Note: the PDK is modified. The flow below ran on IHP SG13G2 with a modified .lib file, in which the cells' delays, pin capacitances and power were randomly rescaled. The results are therefore not those of the original IHP SG13G2. The other PDK files (.lef, .gds, wire RC) are unchanged.

===== src/rtl/regfile_pkg.sv =====
// Shared encodings for the parametrised register file: extension sizes and sequencer states.
package regfile_pkg;

    typedef enum logic [1:0] {
        SZ_WORD   = 2'b00,
        SZ_BYTE_S = 2'b01,
        SZ_BYTE_U = 2'b10,
        SZ_HALF_S = 2'b11
    } size_e;

    typedef enum logic {
        ST_CLEAR = 1'b0,
        ST_READY = 1'b1
    } state_e;

endpackage


===== src/rtl/regfile_extend.sv =====
// Width adjustment of a register value: word pass-through, byte sign/zero extend, half sign extend.
module regfile_extend
    import regfile_pkg::*;
#(
    parameter int unsigned DATA_W = 32
) (
    input  logic [DATA_W-1:0] data_in,
    input  logic [1:0]        size,
    output logic [DATA_W-1:0] data_out
);

    always_comb begin
        data_out = data_in;
        case (size)
            SZ_BYTE_S: data_out = {{(DATA_W-8){data_in[7]}}, data_in[7:0]};
            SZ_BYTE_U: data_out = {{(DATA_W-8){1'b0}}, data_in[7:0]};
            SZ_HALF_S: data_out = {{(DATA_W-16){data_in[15]}}, data_in[15:0]};
            default:   data_out = data_in;
        endcase
    end

endmodule


===== src/rtl/regfile_param.sv =====
// Clocked register file with NUM_RD extending read ports and a zeroing sequencer.
// Define REGFILE_BYPASS_EN to forward same-cycle write data to matching read ports.
module regfile_param
    import regfile_pkg::*;
#(
    parameter int unsigned DATA_W = 32,
    parameter int unsigned ADDR_W = 5,
    parameter int unsigned NUM_RD = 2
) (
    input  logic                       clk,
    input  logic                       reset,
    input  logic                       clear_req,
    output logic                       ready,
    input  logic                       write_en,
    input  logic [ADDR_W-1:0]          write_addr,
    input  logic [DATA_W-1:0]          write_data,
    input  logic [1:0]                 write_size,
    output logic                       write_drop,
    input  logic [NUM_RD*ADDR_W-1:0]   read_addr,
    input  logic [NUM_RD*2-1:0]        read_size,
    output logic [NUM_RD*DATA_W-1:0]   read_data
);

    localparam int unsigned DEPTH = 1 << ADDR_W;

    state_e              state_q;
    state_e              state_d;
    logic [ADDR_W-1:0]   clr_cnt_q;
    logic [ADDR_W-1:0]   clr_cnt_d;
    logic                ready_d;
    logic                write_drop_d;
    logic                mem_we;
    logic [ADDR_W-1:0]   mem_waddr;
    logic [DATA_W-1:0]   mem_wdata;
    logic [DATA_W-1:0]   write_ext;
    logic [DATA_W-1:0]   mem [DEPTH];

    regfile_extend #(.DATA_W(DATA_W)) u_wr_ext (
        .data_in  (write_data),
        .size     (write_size),
        .data_out (write_ext)
    );

    // Sequencer next state and the single array write port (clear has priority).
    always_comb begin
        state_d      = state_q;
        clr_cnt_d    = clr_cnt_q;
        ready_d      = ready;
        write_drop_d = 1'b0;
        mem_we       = 1'b0;
        mem_waddr    = write_addr;
        mem_wdata    = write_ext;
        case (state_q)
            ST_CLEAR: begin
                mem_we       = 1'b1;
                mem_waddr    = clr_cnt_q;
                mem_wdata    = '0;
                write_drop_d = write_en;
                if (clr_cnt_q == ADDR_W'(DEPTH - 1)) begin
                    state_d   = ST_READY;
                    ready_d   = 1'b1;
                    clr_cnt_d = '0;
                end else begin
                    clr_cnt_d = clr_cnt_q + ADDR_W'(1);
                end
            end
            ST_READY: begin
                if (clear_req) begin
                    state_d   = ST_CLEAR;
                    clr_cnt_d = '0;
                    ready_d   = 1'b0;
                end else if (write_en && (write_addr != '0)) begin
                    mem_we = 1'b1;
                end
            end
            default: begin
                state_d   = ST_CLEAR;
                clr_cnt_d = '0;
                ready_d   = 1'b0;
            end
        endcase
    end

    always_ff @(posedge clk or posedge reset) begin
        if (reset) begin
            state_q    <= ST_CLEAR;
            clr_cnt_q  <= '0;
            ready      <= 1'b0;
            write_drop <= 1'b0;
        end else begin
            state_q    <= state_d;
            clr_cnt_q  <= clr_cnt_d;
            ready      <= ready_d;
            write_drop <= write_drop_d;
        end
    end

    // Storage array carries no reset; the sequencer defines its contents.
    always_ff @(posedge clk) begin
        if (mem_we) begin
            mem[mem_waddr] <= mem_wdata;
        end
    end

    for (genvar p = 0; p < NUM_RD; p++) begin : g_rd
        logic [ADDR_W-1:0] addr;
        logic [DATA_W-1:0] raw;
        logic [DATA_W-1:0] ext;

        assign addr = read_addr[p*ADDR_W +: ADDR_W];

        always_comb begin
            raw = mem[addr];
`ifdef REGFILE_BYPASS_EN
            if (ready && write_en && (write_addr != '0) && (write_addr == addr)) begin
                raw = write_ext;
            end
`endif
            if (addr == '0) begin
                raw = '0;
            end
        end

        regfile_extend #(.DATA_W(DATA_W)) u_rd_ext (
            .data_in  (raw),
            .size     (read_size[p*2 +: 2]),
            .data_out (ext)
        );

        assign read_data[p*DATA_W +: DATA_W] = ready ? ext : '0;
    end

endmodule


===== config.mk =====
export PLATFORM = ihp-sg13g2
export DESIGN_NAME = regfile_param
export DESIGN_NICKNAME = d
export VERILOG_FILES = /design/src/rtl/regfile_pkg.sv /design/src/rtl/regfile_extend.sv /design/src/rtl/regfile_param.sv
export SDC_FILE = /design/constraint.sdc
export NUM_CORES = 1
export LEC_CHECK = 0
export CORE_AREA = 25 25 513 516
export CTS_CLUSTER_DIAMETER = 200
export DETAILED_ROUTE_END_ITERATION = 6
export DIE_AREA = 0 0 538 541
export DONT_BUFFER_PORTS = 1
export GPL_TIMING_DRIVEN = 0
export LIB_FILES = /design/modified/sg13g2_stdcell_typ_1p20V_25C.lib
export PLACE_DENSITY_LB_ADDON = 0.12
export SYNTH_ARGS = -nofsm -noshare
export SYNTH_HDL_FRONTEND = slang
export SYNTH_SLANG_ARGS = --single-unit

===== constraint.sdc =====
create_clock -name clk -period 1.63 [get_ports clk]
set_input_delay 0.2445 -clock clk [delete_from_list [all_inputs] [get_ports clk]]
set_output_delay 0.2445 -clock clk [all_outputs]
set_load 0.01 [all_outputs]

===== ihp-sg13g2_excerpts/config.mk =====
# Some lines of ihp-sg13g2/config.mk
# A value set with ?= is a default, which the design's own settings replace.
export DONT_USE_CELLS += \
sg13g2_lgcp_1 \
sg13g2_sighold \
sg13g2_slgcp_1 \
sg13g2_dfrbp_2
export MIN_ROUTING_LAYER    ?= Metal2
export MAX_ROUTING_LAYER    ?= Metal5

===== ihp-sg13g2_excerpts/tech.lef =====
# Some lines of ihp-sg13g2/lef/sg13g2_tech.lef
LAYER Metal1
  TYPE ROUTING ;
  DIRECTION HORIZONTAL ;
  PITCH 0.42 ;
  WIDTH 0.16 ;
END Metal1
LAYER Metal2
  TYPE ROUTING ;
  DIRECTION VERTICAL ;
  PITCH 0.48 ;
  WIDTH 0.20 ;
END Metal2
LAYER Metal3
  TYPE ROUTING ;
  DIRECTION HORIZONTAL ;
  PITCH 0.42 ;
  WIDTH 0.20 ;
END Metal3
LAYER Metal4
  TYPE ROUTING ;
  DIRECTION VERTICAL ;
  PITCH 0.48 ;
  WIDTH 0.20 ;
END Metal4
LAYER Metal5
  TYPE ROUTING ;
  DIRECTION HORIZONTAL ;
  PITCH 0.42 ;
  WIDTH 0.20 ;
END Metal5
# Some lines of ihp-sg13g2/lef/sg13g2_stdcell.lef
SITE CoreSite
  CLASS CORE ;
  SIZE 0.48 BY 3.78 ;
END CoreSite

===== ihp-sg13g2_excerpts/setRC.tcl =====
# Some lines of ihp-sg13g2/setRC.tcl
# kohm/um and pF/um, for estimates until the routed wires are extracted.
set_layer_rc -layer Metal2 -resistance 2.53519E-03 -capacitance 1.69121E-04
set_layer_rc -layer Metal3 -resistance 1.54329E-03 -capacitance 1.82832E-04
set_layer_rc -layer Metal4 -resistance 6.31424E-04 -capacitance 1.66454E-04
set_layer_rc -layer Metal5 -resistance 6.84051E-04 -capacitance 8.57431E-05
set_wire_rc -signal -resistance 2.07259E-03 -capacitance 1.73072E-04
set_wire_rc -clock -resistance 2.48603E-03 -capacitance 1.44812E-04

===== ihp-sg13g2_excerpts/modified/cells.lib =====
/* Modified .lib (not the original IHP SG13G2 values) */
/* An excerpt, not the whole library; the values are the modified ones that the flow read. It holds,
   for a selection of cell families, the type with the most instances after synthesis of the first
   run. Some cells of the worst setup path after layout of the first run are included. Delay tables
   are given for some arcs of that path, cut to the rows and columns near its slews and loads. Of an
   arc's conditions, only those that set its delay on the path are kept. The other tables are
   samples, cut to their first index points. Other cells, attributes and tables are omitted. */
/* /design/modified/sg13g2_stdcell_typ_1p20V_25C.lib (modified) */
library (sg13g2_stdcell_typ_1p20V_25C) {
  delay_model : table_lookup;
  capacitive_load_unit (1,pf);
  leakage_power_unit : "1pW";
  time_unit : "1ns";
  voltage_unit : "1V";
  nom_voltage : 1.2;
  power_lut_template (POWER_7x7ds1) {
    variable_1 : input_transition_time;
    variable_2 : total_output_net_capacitance;
  }
  lu_table_template (TIMING_DELAY_7x7ds1) {
    variable_1 : input_net_transition;
    variable_2 : total_output_net_capacitance;
  }
  power_lut_template (passive_POWER_7x1ds1) {
    variable_1 : input_transition_time;
  }
  cell (sg13g2_a21oi_1) {
    area : 9.072;
    cell_leakage_power : 81.2787;
    pin (Y) {
      direction : "output";
      function : "!((A1*A2)+B1)";
    }
    pin (A1) {
      direction : "input";
      capacitance : 0.00388796;
    }
    pin (A2) {
      direction : "input";
      capacitance : 0.00393384;
    }
    pin (B1) {
      direction : "input";
      capacitance : 0.00371299;
    }
  }
  cell (sg13g2_a22oi_1) {
    area : 10.8486;
    pin (Y) {
      direction : "output";
      function : "!((A1*A2)+(B1*B2))";
      timing () {
        related_pin : "B2";
        timing_sense : negative_unate;
        timing_type : combinational;
        when : "(A1 * !A2)";
        cell_rise (TIMING_DELAY_7x7ds1) {
          index_1 ("0.0186, 0.0966");
          index_2 ("0.001, 0.0234, 0.039");
          values ( \
            "0.0415453, 0.154098, 0.230637", \
            "0.0652106, 0.184155, 0.260991" \
          );
        }
      }
    }
    pin (A1) {
      direction : "input";
      capacitance : 0.00400366;
    }
    pin (A2) {
      direction : "input";
      capacitance : 0.00399344;
    }
    pin (B1) {
      direction : "input";
      capacitance : 0.00391885;
    }
    pin (B2) {
      direction : "input";
      capacitance : 0.00388985;
    }
  }
  cell (sg13g2_and2_1) {
    area : 9.072;
    cell_leakage_power : 64.6767;
    pin (X) {
      direction : "output";
      function : "(A*B)";
      timing () {
        related_pin : "B";
        timing_sense : positive_unate;
        timing_type : combinational;
        cell_fall (TIMING_DELAY_7x7ds1) {
          index_1 ("0.0966, 0.174");
          index_2 ("0.001, 0.0234");
          values ( \
            "0.102234, 0.162768", \
            "0.126905, 0.188854" \
          );
        }
      }
    }
    pin (A) {
      direction : "input";
      capacitance : 0.00256799;
    }
    pin (B) {
      direction : "input";
      capacitance : 0.00256148;
    }
  }
  cell (sg13g2_buf_4) {
    area : 14.5152;
    cell_leakage_power : 303.619;
    pin (X) {
      direction : "output";
      function : "A";
    }
    pin (A) {
      direction : "input";
      capacitance : 0.00444258;
    }
  }
  cell (sg13g2_buf_8) {
    area : 23.5872;
    pin (X) {
      direction : "output";
      function : "A";
      timing () {
        related_pin : "A";
        timing_sense : positive_unate;
        timing_type : combinational;
        cell_rise (TIMING_DELAY_7x7ds1) {
          index_1 ("0.0966, 0.174, 0.3294");
          index_2 ("0.001, 0.1872");
          values ( \
            "0.0730692, 0.130802", \
            "0.0922553, 0.15152", \
            "0.119998, 0.182744" \
          );
        }
      }
    }
    pin (A) {
      direction : "input";
      capacitance : 0.0102789;
    }
  }
  cell (sg13g2_dfrbpq_1) {
    area : 48.9888;
    cell_leakage_power : 449.254;
    pin (Q) {
      direction : "output";
      function : "IQ";
      timing () {
        related_pin : "CLK";
        timing_sense : non_unate;
        timing_type : rising_edge;
        cell_rise (TIMING_DELAY_7x7ds1) {
          index_1 ("0.0186, 0.0966");
          index_2 ("0.001, 0.0234");
          values ( \
            "0.140681, 0.1994", \
            "0.174495, 0.233732" \
          );
        }
      }
    }
    pin (CLK) {
      direction : "input";
      capacitance : 0.00398834;
      internal_power () {
        rise_power (passive_POWER_7x1ds1) {
          index_1 ("0.0186, 0.0966, 0.174");
          values ( \
            "0.0101631, 0.00980766, 0.00983195" \
          );
        }
      }
    }
    pin (D) {
      direction : "input";
      capacitance : 0.00204425;
    }
    pin (RESET_B) {
      direction : "input";
      capacitance : 0.00732479;
    }
    ff (IQ,IQN) {
      clear : "RESET_B'";
      clocked_on : "CLK";
      next_state : "D";
    }
  }
  cell (sg13g2_inv_1) {
    area : 5.4432;
    cell_leakage_power : 34.0217;
    pin (Y) {
      direction : "output";
      function : "!(A)";
      timing () {
        related_pin : "A";
        timing_sense : negative_unate;
        timing_type : combinational;
        cell_rise (TIMING_DELAY_7x7ds1) {
          index_1 ("0.0186, 0.0966, 0.174");
          index_2 ("0.001, 0.0234, 0.039");
          values ( \
            "0.01748, 0.0721624, 0.108916", \
            "0.0338584, 0.108272, 0.146491", \
            "0.0420404, 0.136876, 0.179551" \
          );
        }
      }
    }
    pin (A) {
      direction : "input";
      capacitance : 0.00309685;
    }
  }
  cell (sg13g2_mux2_1) {
    area : 18.144;
    cell_leakage_power : 182.291;
    pin (X) {
      direction : "output";
      function : "(!S*A0)+(S*A1)";
      internal_power () {
        related_pin : "S";
        rise_power (POWER_7x7ds1) {
          index_1 ("0.0186, 0.0966");
          index_2 ("0.001, 0.0234");
          values ( \
            "0.00680758, 0.00709303", \
            "0.00673907, 0.00701005" \
          );
        }
      }
    }
    pin (A0) {
      direction : "input";
      capacitance : 0.00291958;
    }
    pin (A1) {
      direction : "input";
      capacitance : 0.00302884;
    }
    pin (S) {
      direction : "input";
      capacitance : 0.00530283;
    }
  }
  cell (sg13g2_mux4_1) {
    area : 38.1024;
    pin (X) {
      direction : "output";
      function : "(A0*(!S0*!S1))+(A1*(S0*!S1))+(A2*(!S0*S1))+(A3*(S0*S1))";
      timing () {
        related_pin : "S1";
        timing_sense : negative_unate;
        timing_type : combinational;
        when : "(A0 * !A2 * !S0)";
        cell_fall (TIMING_DELAY_7x7ds1) {
          index_1 ("0.174, 0.3294, 0.6408");
          index_2 ("0.039, 0.0648");
          values ( \
            "0.25298, 0.307003", \
            "0.279616, 0.333428", \
            "0.318055, 0.37221" \
          );
        }
      }
    }
    pin (A0) {
      direction : "input";
      capacitance : 0.00292152;
    }
    pin (A1) {
      direction : "input";
      capacitance : 0.00289773;
    }
    pin (A2) {
      direction : "input";
      capacitance : 0.0029201;
    }
    pin (A3) {
      direction : "input";
      capacitance : 0.00298495;
    }
    pin (S0) {
      direction : "input";
      capacitance : 0.00866122;
    }
    pin (S1) {
      direction : "input";
      capacitance : 0.00526895;
    }
  }
  cell (sg13g2_nand2_1) {
    area : 7.2576;
    cell_leakage_power : 37.373;
    pin (Y) {
      direction : "output";
      function : "!(A*B)";
    }
    pin (A) {
      direction : "input";
      capacitance : 0.00360741;
    }
    pin (B) {
      direction : "input";
      capacitance : 0.00372265;
    }
  }
  cell (sg13g2_nand4_1) {
    area : 10.8864;
    pin (Y) {
      direction : "output";
      function : "!(A*B*C*D)";
      timing () {
        related_pin : "B";
        timing_sense : negative_unate;
        timing_type : combinational;
        cell_fall (TIMING_DELAY_7x7ds1) {
          index_1 ("0.0186, 0.0966, 0.174, 0.3294");
          index_2 ("0.001, 0.0234");
          values ( \
            "0.0569786, 0.199358", \
            "0.0776836, 0.22498", \
            "0.0924288, 0.249276", \
            "0.113734, 0.293462" \
          );
        }
      }
    }
    pin (A) {
      direction : "input";
      capacitance : 0.00358879;
    }
    pin (B) {
      direction : "input";
      capacitance : 0.00376292;
    }
    pin (C) {
      direction : "input";
      capacitance : 0.00378634;
    }
    pin (D) {
      direction : "input";
      capacitance : 0.00374917;
    }
  }
  cell (sg13g2_nor2_1) {
    area : 7.2576;
    cell_leakage_power : 71.3142;
    pin (Y) {
      direction : "output";
      function : "!(A+B)";
      timing () {
        related_pin : "A";
        timing_sense : negative_unate;
        timing_type : combinational;
        cell_rise (TIMING_DELAY_7x7ds1) {
          index_1 ("0.0186, 0.0966, 0.174");
          index_2 ("0.001, 0.0234");
          values ( \
            "0.030622, 0.126229", \
            "0.0478957, 0.148949", \
            "0.0572816, 0.168773" \
          );
        }
      }
    }
    pin (A) {
      direction : "input";
      capacitance : 0.00361841;
    }
    pin (B) {
      direction : "input";
      capacitance : 0.00347368;
    }
  }
  cell (sg13g2_o21ai_1) {
    area : 9.072;
    cell_leakage_power : 106.378;
    pin (Y) {
      direction : "output";
      function : "!((A1+A2)*B1)";
      timing () {
        related_pin : "B1";
        timing_sense : negative_unate;
        timing_type : combinational;
        when : "(!A1 * A2)";
        cell_fall (TIMING_DELAY_7x7ds1) {
          index_1 ("0.0186, 0.0966");
          index_2 ("0.0234, 0.039, 0.0648");
          values ( \
            "0.141726, 0.214344, 0.334318", \
            "0.186343, 0.260054, 0.380186" \
          );
        }
      }
      internal_power () {
        related_pin : "B1";
        rise_power (POWER_7x7ds1) {
          index_1 ("0.0186, 0.0966");
          index_2 ("0.001, 0.0234, 0.039");
          values ( \
            "0.0012083, 0.00157471, 0.00156927", \
            "0.00109887, 0.00140631, 0.00143412" \
          );
        }
      }
    }
    pin (A1) {
      direction : "input";
      capacitance : 0.00448416;
    }
    pin (A2) {
      direction : "input";
      capacitance : 0.004443;
    }
    pin (B1) {
      direction : "input";
      capacitance : 0.00426881;
    }
  }
  cell (sg13g2_or3_1) {
    area : 12.7008;
    cell_leakage_power : 85.3461;
    pin (X) {
      direction : "output";
      function : "(A+B+C)";
      timing () {
        related_pin : "A";
        timing_sense : positive_unate;
        timing_type : combinational;
        cell_rise (TIMING_DELAY_7x7ds1) {
          index_1 ("0.0186, 0.0966");
          index_2 ("0.001, 0.0234");
          values ( \
            "0.0774677, 0.158636", \
            "0.12653, 0.208172" \
          );
        }
      }
    }
    pin (A) {
      direction : "input";
      capacitance : 0.0038654;
    }
    pin (B) {
      direction : "input";
      capacitance : 0.00376617;
    }
    pin (C) {
      direction : "input";
      capacitance : 0.00358059;
    }
  }
  cell (sg13g2_tiehi) {
    area : 7.2576;
    cell_leakage_power : 37.743;
    pin (L_HI) {
      direction : "output";
      function : "1";
    }
  }
  cell (sg13g2_xnor2_1) {
    area : 14.5152;
    cell_leakage_power : 99.3312;
    pin (Y) {
      direction : "output";
      function : "!(A^B)";
      timing () {
        related_pin : "A";
        timing_sense : non_unate;
        timing_type : combinational;
        cell_rise (TIMING_DELAY_7x7ds1) {
          index_1 ("0.0186, 0.0966");
          index_2 ("0.001, 0.0234, 0.039");
          values ( \
            "0.0451488, 0.154724, 0.229368", \
            "0.0680084, 0.181424, 0.25637" \
          );
        }
      }
    }
    pin (A) {
      direction : "input";
      capacitance : 0.00747698;
    }
    pin (B) {
      direction : "input";
      capacitance : 0.00676745;
    }
  }
}

Results with the modified .lib:
Use of the excerpt's cells after synthesis of the first run.
Instances and area: dfrbpq_1 (number 1032, total area 50556.4 um^2); nand2_1 (number 829, total area 6016.6 um^2); o21ai_1 (number 703, total area 6377.6 um^2); mux2_1 (number 684, total area 12410.5 um^2); mux4_1 (number 396, total area 15088.6 um^2); buf_4 (number 158, total area 2293.4 um^2); buf_8 (number 123, total area 2901.2 um^2); a21oi_1 (number 106, total area 961.6 um^2); nor2_1 (number 85, total area 616.9 um^2); a22oi_1 (number 49, total area 531.6 um^2); nand4_1 (number 44, total area 479.0 um^2); and2_1 (number 31, total area 281.2 um^2); inv_1 (number 15, total area 81.6 um^2); or3_1 (number 5, total area 63.5 um^2); xnor2_1 (number 2, total area 29.0 um^2); tiehi (number 1, total area 7.3 um^2); other types (22) (number 683, total area 7745.7 um^2); all cells (number 4946, total area 106441.7 um^2).

Slew, load and delay along the final worst setup path of the first run. Extracted parasitics: loads include the wires, and delays are computed at the effective capacitance, not at the whole load.

Kind: input-to-output. Arrival at the input port: 0.2445 ns.

Arc by arc: buf_16 (timing arc A to X, edges rise to rise, wire delay to the input 0.0004 ns, input slew 0.0007 ns, fanout 8, load capacitance 0.1178 pF, cell delay 0.0524 ns); buf_16 (timing arc A to X, edges rise to rise, wire delay to the input 0.0029 ns, input slew 0.0327 ns, fanout 2, load capacitance 0.0279 pF, cell delay 0.0530 ns); buf_1 (timing arc A to X, edges rise to rise, wire delay to the input 0.0003 ns, input slew 0.0167 ns, fanout 2, load capacitance 0.0918 pF, cell delay 0.2330 ns); mux4_1 (timing arc S1 to X, edges rise to fall, wire delay to the input 0.0100 ns, input slew 0.2929 ns, fanout 1, load capacitance 0.0410 pF, cell delay 0.2763 ns); a22oi_1 (timing arc B1 to Y, edges fall to rise, wire delay to the input 0.0025 ns, input slew 0.1341 ns, fanout 1, load capacitance 0.0097 pF, cell delay 0.1307 ns); nand4_1 (timing arc B to Y, edges rise to fall, wire delay to the input 0.0002 ns, input slew 0.1097 ns, fanout 2, load capacitance 0.0121 pF, cell delay 0.1536 ns); and2_1 (timing arc B to X, edges fall to fall, wire delay to the input 0.0002 ns, input slew 0.1334 ns, fanout 1, load capacitance 0.0076 pF, cell delay 0.1320 ns); a22oi_1 (timing arc B2 to Y, edges fall to rise, wire delay to the input 0.0001 ns, input slew 0.0378 ns, fanout 1, load capacitance 0.0123 pF, cell delay 0.1047 ns); buf_8 (timing arc A to X, edges rise to rise, wire delay to the input 0.0001 ns, input slew 0.1167 ns, fanout 7, load capacitance 0.0948 pF, cell delay 0.1035 ns); buf_1 (timing arc A to X, edges rise to rise, wire delay to the input 0.0059 ns, input slew 0.0499 ns, fanout 1, load capacitance 0.0052 pF, cell delay 0.0587 ns); o21ai_1 (timing arc B1 to Y, edges rise to fall, wire delay to the input 0.0000 ns, input slew 0.0245 ns, fanout 1, load capacitance 0.0318 pF, cell delay 0.1836 ns).

Arrival: 1.7500 ns. Required time: 1.3855 ns. Slack: -0.3646 ns.

Results with the modified .lib:
==> results of run 1 <==
-- cells in the mapped netlist, types with 62 or more instances --
library cell,instances,share of area
mux4_1,396,0.14
dfrbpq_1,1032,0.47
a221oi_1,62,0.0085
o21ai_1,703,0.060
buf_4,158,0.022
nand2_1,829,0.057
a21oi_1,106,0.0090
nand2b_1,72,0.0061
nor2b_1,74,0.0063
nor2_1,85,0.0058
mux2_1,684,0.12
buf_2,109,0.0093
nand3_1,89,0.0076
buf_1,148,0.010
buf_8,123,0.027
-- kinds of logic (layout without fill, tap and decap cells) --
kind of cell    after synthesis  count (layout)
mux                        1080            1080
simple gates               1310            1310
flops                      1032            1032
xor+xnor                      2               2
buf+inv                     589            1586
compound gates              932             932
other cells                   1            1035
-- power by group --
group | total (mW) | switching, mW | internal [mW]
clock network | 22.8 | 10.3 | 12.5
registers | 41.2 | 2.87 | 38.4
logic | 19.5 | 11.8 | 7.72
-- critical path: cells and delay by family --
kind	cells	cell delay, ns
muxes	1	0.28
and+or+nand+nor	2	0.28
AOI/OAI and AO/OA	3	0.41
buffers and inverters	5	0.49
-- registers in the layout, summed over array words and instances, names as in the netlist --
| signal | flops |
|---|---|
| state_q | 1 |
| write_drop | 1 |
| mem | 1024 |
| ready | 1 |
| clr_cnt_q | 5 |
-- routing by layer --
| metal | global-route usage | wire, um |
|---|---|---|
| Metal2 | 0.3959 | 178800 |
| Metal4 | 0.05584 | 58610 |
| Metal5 | 0.008175 | 6994 |
| Metal3 | 0.2939 | 187000 |
-- final timing paths --
| path | to | slack (ns) | start | cells after the start |
|---|---|---|---|---|
| worst min-delay path | mem[27][1]$_DFFE_PP_ | 0.14 | write_data[1] | 3 |
| max in group asynchronous | clr_cnt_q[0]$_DFFE_PP0P_ | 1.36 | reset | 1 |
| worst min register to register | mem[0][27]$_DFFE_PP_ | 0.25 | mem[0][27]$_DFFE_PP_ | 1 |
| worst max register to register | mem[24][11]$_DFFE_PP_ | 0.01 | state_q$_DFF_PP0_ | 11 |
| worst max-delay path | read_data[49] | -0.36 | read_addr[6] | 11 |
| min in group asynchronous | ready$_DFFE_PP0P_ | 0.25 | reset | 1 |
-- layout make-up --
class	instances	area (um^2)
antenna	11	59.88
clock buffer	179	8119
inverter	16	101.6
sequential	1032	50590
fill	11510	97750
buffer	566	11640
timing repair buffer	825	14250
multi-input combinational	3324	47630
tie	1024	7432
-- per-stage QoR --
step	instances	instance area [um^2]
floorplan	5969	113900
global placement	5969	113900
detailed placement	6458	117400
CTS	6891	137600
global route	6969	139800
finish	6977	139800
-- repair_timing --
item / CTS / global route
endpoints found under the setup margin: 1093 / 567
resized for setup: 1237 / 254
pin swaps: 134 / 88
endpoints found under the hold margin: 2 / 0
hold buffers: 2 / 0
setup buffers: 257 / 89
==> results.ini, run 1 <==
[yosys]
ys.flop_type=dfrbpq_1
synth-simple-area-share=0.09858
synth-seq-cells=1032
synthXorXnorAreaFrac=0.0002727
synth_comb_area_leader=multiplexers
synth_area_mm2=0.1064
syn_inst=4946
ys_seq_area_frac=0.4750
yosys.cell_types.count=38
postSynthAreaPerCell_um2=21.52
synth_compound_area_frac=0.08383
synth_mux_area_frac=0.2583
yosysWarningCount=1

[sta]
fin_hold_ws_ns=0.1387
drv_slew=0
fin_skew_ns=0.01029
max_freq_mhz=501.4
relSlewSlack=0.7889
drv_fanout=2
hold_viol=0
fin_ws_ns=-0.3646
finalSetupViolations=62
fin_crit_sh=1.224
final.setup.tns_ns=-14.39
period_minus_slack_ns=1.995
rsz0062_at_grt=true
worst_slew_pin_slew_ns=0.5294

[detailed_routing]
vias_per_cell=7.408
wire_per_inst_um=61.82
finalWirelength_mm=431.3
vias=51690
drt_iter0_drc=6220
detail-route-antenna-nets=0
first_pass_iters=5
drc=0

[setup_path]
end_kind=output pin
cp_slowest_stage_delay_ns=0.28
crit_path_top_delay_cell=mux4_1
worstSetupPathType=in -> out
critPathMaxFanout=8
crit_arrival_ns=1.75
cp-start-kind=primary input
cp_cell_sequence=buf_16, buf_16, buf_1, mux4_1, a22oi_1, nand4_1, and2_1, a22oi_1, buf_8, buf_1, o21ai_1
required_ns=1.39

[pwr]
total_power_mw=83.57
peakVddDrop_uv=14030
pwr_density_cell_mw_per_mm2=597.7
leakage_nw=5175

[cells_and_area]
drive_gt1_frac=0.1987
final_nets=7024
final_cell_mix=1024 x tiehi, 1016 x dfrbpq_1, 816 x nand2_1
final_core_util=0.5885
area_growth_pct=31.35
final_common_cell=tiehi

[grt]
grt_pass1_vias=47090
antenna_found_initial=6
grt_max_degree=17
grt_use_total=0.1852
grt_pass1_wl_mm=548.8
overflow=0

[floorplanning]
die_h_um=541
dieArea_mm2=0.2911
initial_utilization=0.4481
ioPinCount=123
core-area_mm2=0.2376
die_x_um=538
rows=129
taps=0

[cts]
htreeDepth=5
cts_tree=done
clk_path_buf_depth=4
cts_inserted_buffers=178
cts-root-buf=buf_16
insertion_delay_ns=0.34
clk_pin_slew_ns=0.02
cts.sink_count=1032

[placed_design]
dp_hpwl_mm=343.2
port_buffers=0
place_ws_ns=-2.750
gp_congestion=0.5898

[outcome]
outcome=complete, but fails checks
violations=fanout limit, setup timing

[job]
cap_violations=0

[min_path]
worstHoldPathType=in -> reg

(Power assumes the default switching activity.)
==> run 2, diff against run 1 <==
--- a/config.mk
+++ b/config.mk
@@ -10,7 +10,6 @@
 export DETAILED_ROUTE_END_ITERATION = 6
 export DIE_AREA = 0 0 538 541
 export DONT_BUFFER_PORTS = 1
-export GPL_TIMING_DRIVEN = 0
 export LIB_FILES = /design/modified/sg13g2_stdcell_typ_1p20V_25C.lib
 export PLACE_DENSITY_LB_ADDON = 0.12
 export SYNTH_ARGS = -nofsm -noshare
Results with the modified .lib:
==> results.ini, run 2 (synthesis gave the netlist of run 1 again) <==
[floorplanning]
initial_utilization=0.4481
dieArea_mm2=0.2911
rows=129
die_h_um=541
core-area_mm2=0.2376
die_x_um=538
ioPinCount=123
taps=0

[cells_and_area]
largest_reg_flops=1024
top_register=mem
area_growth_pct=15.82
finalNonFillerCells=6423
reg_top3=mem: 1024 flops, clr_cnt_q: 5 flops
final_nets=6480
fillCellCount=12800
final_common_cell=dfrbpq_1
final_cell_mix=1032 x dfrbpq_1, 1024 x tiehi, 820 x nand2_1
drive_gt1_frac=0.1127

[pwr]
power_frac_comb=0.179
p_int_mw=56.76
p_sw_mw=20.72
peakVddDrop_uv=14360
total_power_mw=77.49
p_seq_frac=0.530
power_frac_clock=0.291
pwr_density_cell_mw_per_mm2=628.5
leakage_nw=5426
p_sw_frac=0.2674

[detailed_routing]
detail-route-antenna-nets=0
first_pass_iters=5
drt_iter0_drc=2366
drc=0
vias_per_cell=6.494
finalWirelength_mm=265.5
wire_per_inst_um=41.33
vias=41710

[grt]
grt_pass1_vias=42730
antenna_found_initial=3
grt_max_degree=270
grt_use_total=0.1135
overflow=0
grt_pass1_wl_mm=370.2

[sta]
fin_skew_ns=0.02312
worst_slew_pin_slew_ns=0.6522
drv_fanout=7
period_minus_slack_ns=1.974
rsz0062_at_grt=true
fin_crit_sh=1.211
fin_ws_ns=-0.3441
max_freq_mhz=506.6
relSlewSlack=0.7399
drv_slew=0
hold_viol=0
finalSetupViolations=57

[setup_path]
worstSetupPathType=in -> out
cp_common_cell=buf_8
critPathMaxFanout=132
cp-start-kind=primary input
cp_slowest_stage_delay_ns=0.37
end_kind=output pin
required_ns=1.39
crit_arrival_ns=1.73
crit_family=buffers and inverters
critPathBufInv=5
crit_path_top_delay_cell=buf_8
cp_cell_sequence=buf_8, mux4_1, a22oi_1, a22oi_1, buf_2, a21oi_2, buf_8, o21ai_1, buf_2, buf_8

[outcome]
outcome=complete, but fails checks
violations=fanout limit, setup timing

[placed_design]
gp_congestion=0.5156
dp_hpwl_mm=183.6
port_buffers=0
dp_cells=6216

[cts]
cts_inserted_buffers=178
clk_pin_slew_ns=0.02
clk_path_buf_depth=4
insertion_delay_ns=0.35
htreeDepth=5
cts_tree=done
cts.sink_count=1032
cts-root-buf=buf_16

[job]
cap_violations=0

[min_path]
worstHoldPathType=in -> reg

## run 2: final timing paths
kind | start | end | slack (ns) | cells after the start
max | read_addr[0] | read_data[22] | -0.34 | 10
min | write_data[0] | mem[29][0]$_DFFE_PP_ | 0.14 | 2
max reg2reg | state_q$_DFF_PP0_ | mem[2][23]$_DFFE_PP_ | 0.08 | 12
min reg2reg | mem[0][17]$_DFFE_PP_ | mem[0][17]$_DFFE_PP_ | 0.25 | 1
max in group asynchronous | reset | clr_cnt_q[4]$_DFFE_PP0P_ | 1.36 | 1
min in group asynchronous | reset | write_drop$_DFF_PP0_ | 0.25 | 1
## run 2: routing by layer
layer   GRT usage  wire, um
Metal5          0       118
Metal2     0.2509    129800
Metal3     0.2048    129900
Metal4   0.001801      5683
## run 2: worst register-to-register path: cells and delay by family, from the launching register on
kind / cells / stage delay (ns)
buffers and inverters: 6 / 0.70
AND/OR/NAND/NOR: 4 / 0.38
flip-flops: 1 / 0.21
AO/OA/AOI/OAI: 2 / 0.15
## run 2: what timing repair did
item,in CTS,in global routing
setup buffers,15,20
endpoints found under the setup margin,103,99
cloned,0,3
pin swaps,30,51
resized for setup,59,90
hold endpoints to repair,23,0
hold buffers,6,0
## run 2: final cells by class
type,instances,area [um^2],area share
flip-flops and latches,1032,50560,0.4101
multi-input cells,3324,47300,0.3837
repair buffers,847,9776,0.07930
clock buffers,179,8119,0.06586
tie cells,1024,7432,0.06028
inverters,16,88.91,0.0007212
diodes,1,5.443,0.00004415
## run 2: power groups by stage
| stage | registers (mW) | clock network, mW | logic [mW] |
|---|---|---|---|
| floorplan | 40.3 | 0 | 10.4 |
| global placement | 41.1 | 0 | 13.4 |
| detailed placement | 41.2 | 0 | 13.5 |
| CTS | 41.0 | 22.6 | 13.7 |
| global route | 41.5 | 23.5 | 15.3 |
| finish | 41.0 | 22.5 | 13.9 |
## run 2: metrics by stage
| stage | hold WS [ns] | setup slack [ns] | setup TNS, ns | cell area, um^2 | util |
|---|---|---|---|---|---|
| after global placement | 0.2373 | -0.9680 | -45.00 | 113600 | 0.4781 |
| after detailed placement | 0.2381 | -0.9741 | -51.52 | 113600 | 0.4781 |
| after floorplan | 0.2290 | 0.1945 | 0 | 113900 | - |
| after CTS | 0.01497 | -0.9102 | -44.74 | 122400 | 0.5153 |
| after global routing | 0.002374 | -0.9778 | -47.78 | 123300 | 0.5189 |
| final | 0.1444 | -0.3441 | -11.97 | 123300 | 0.5189 |
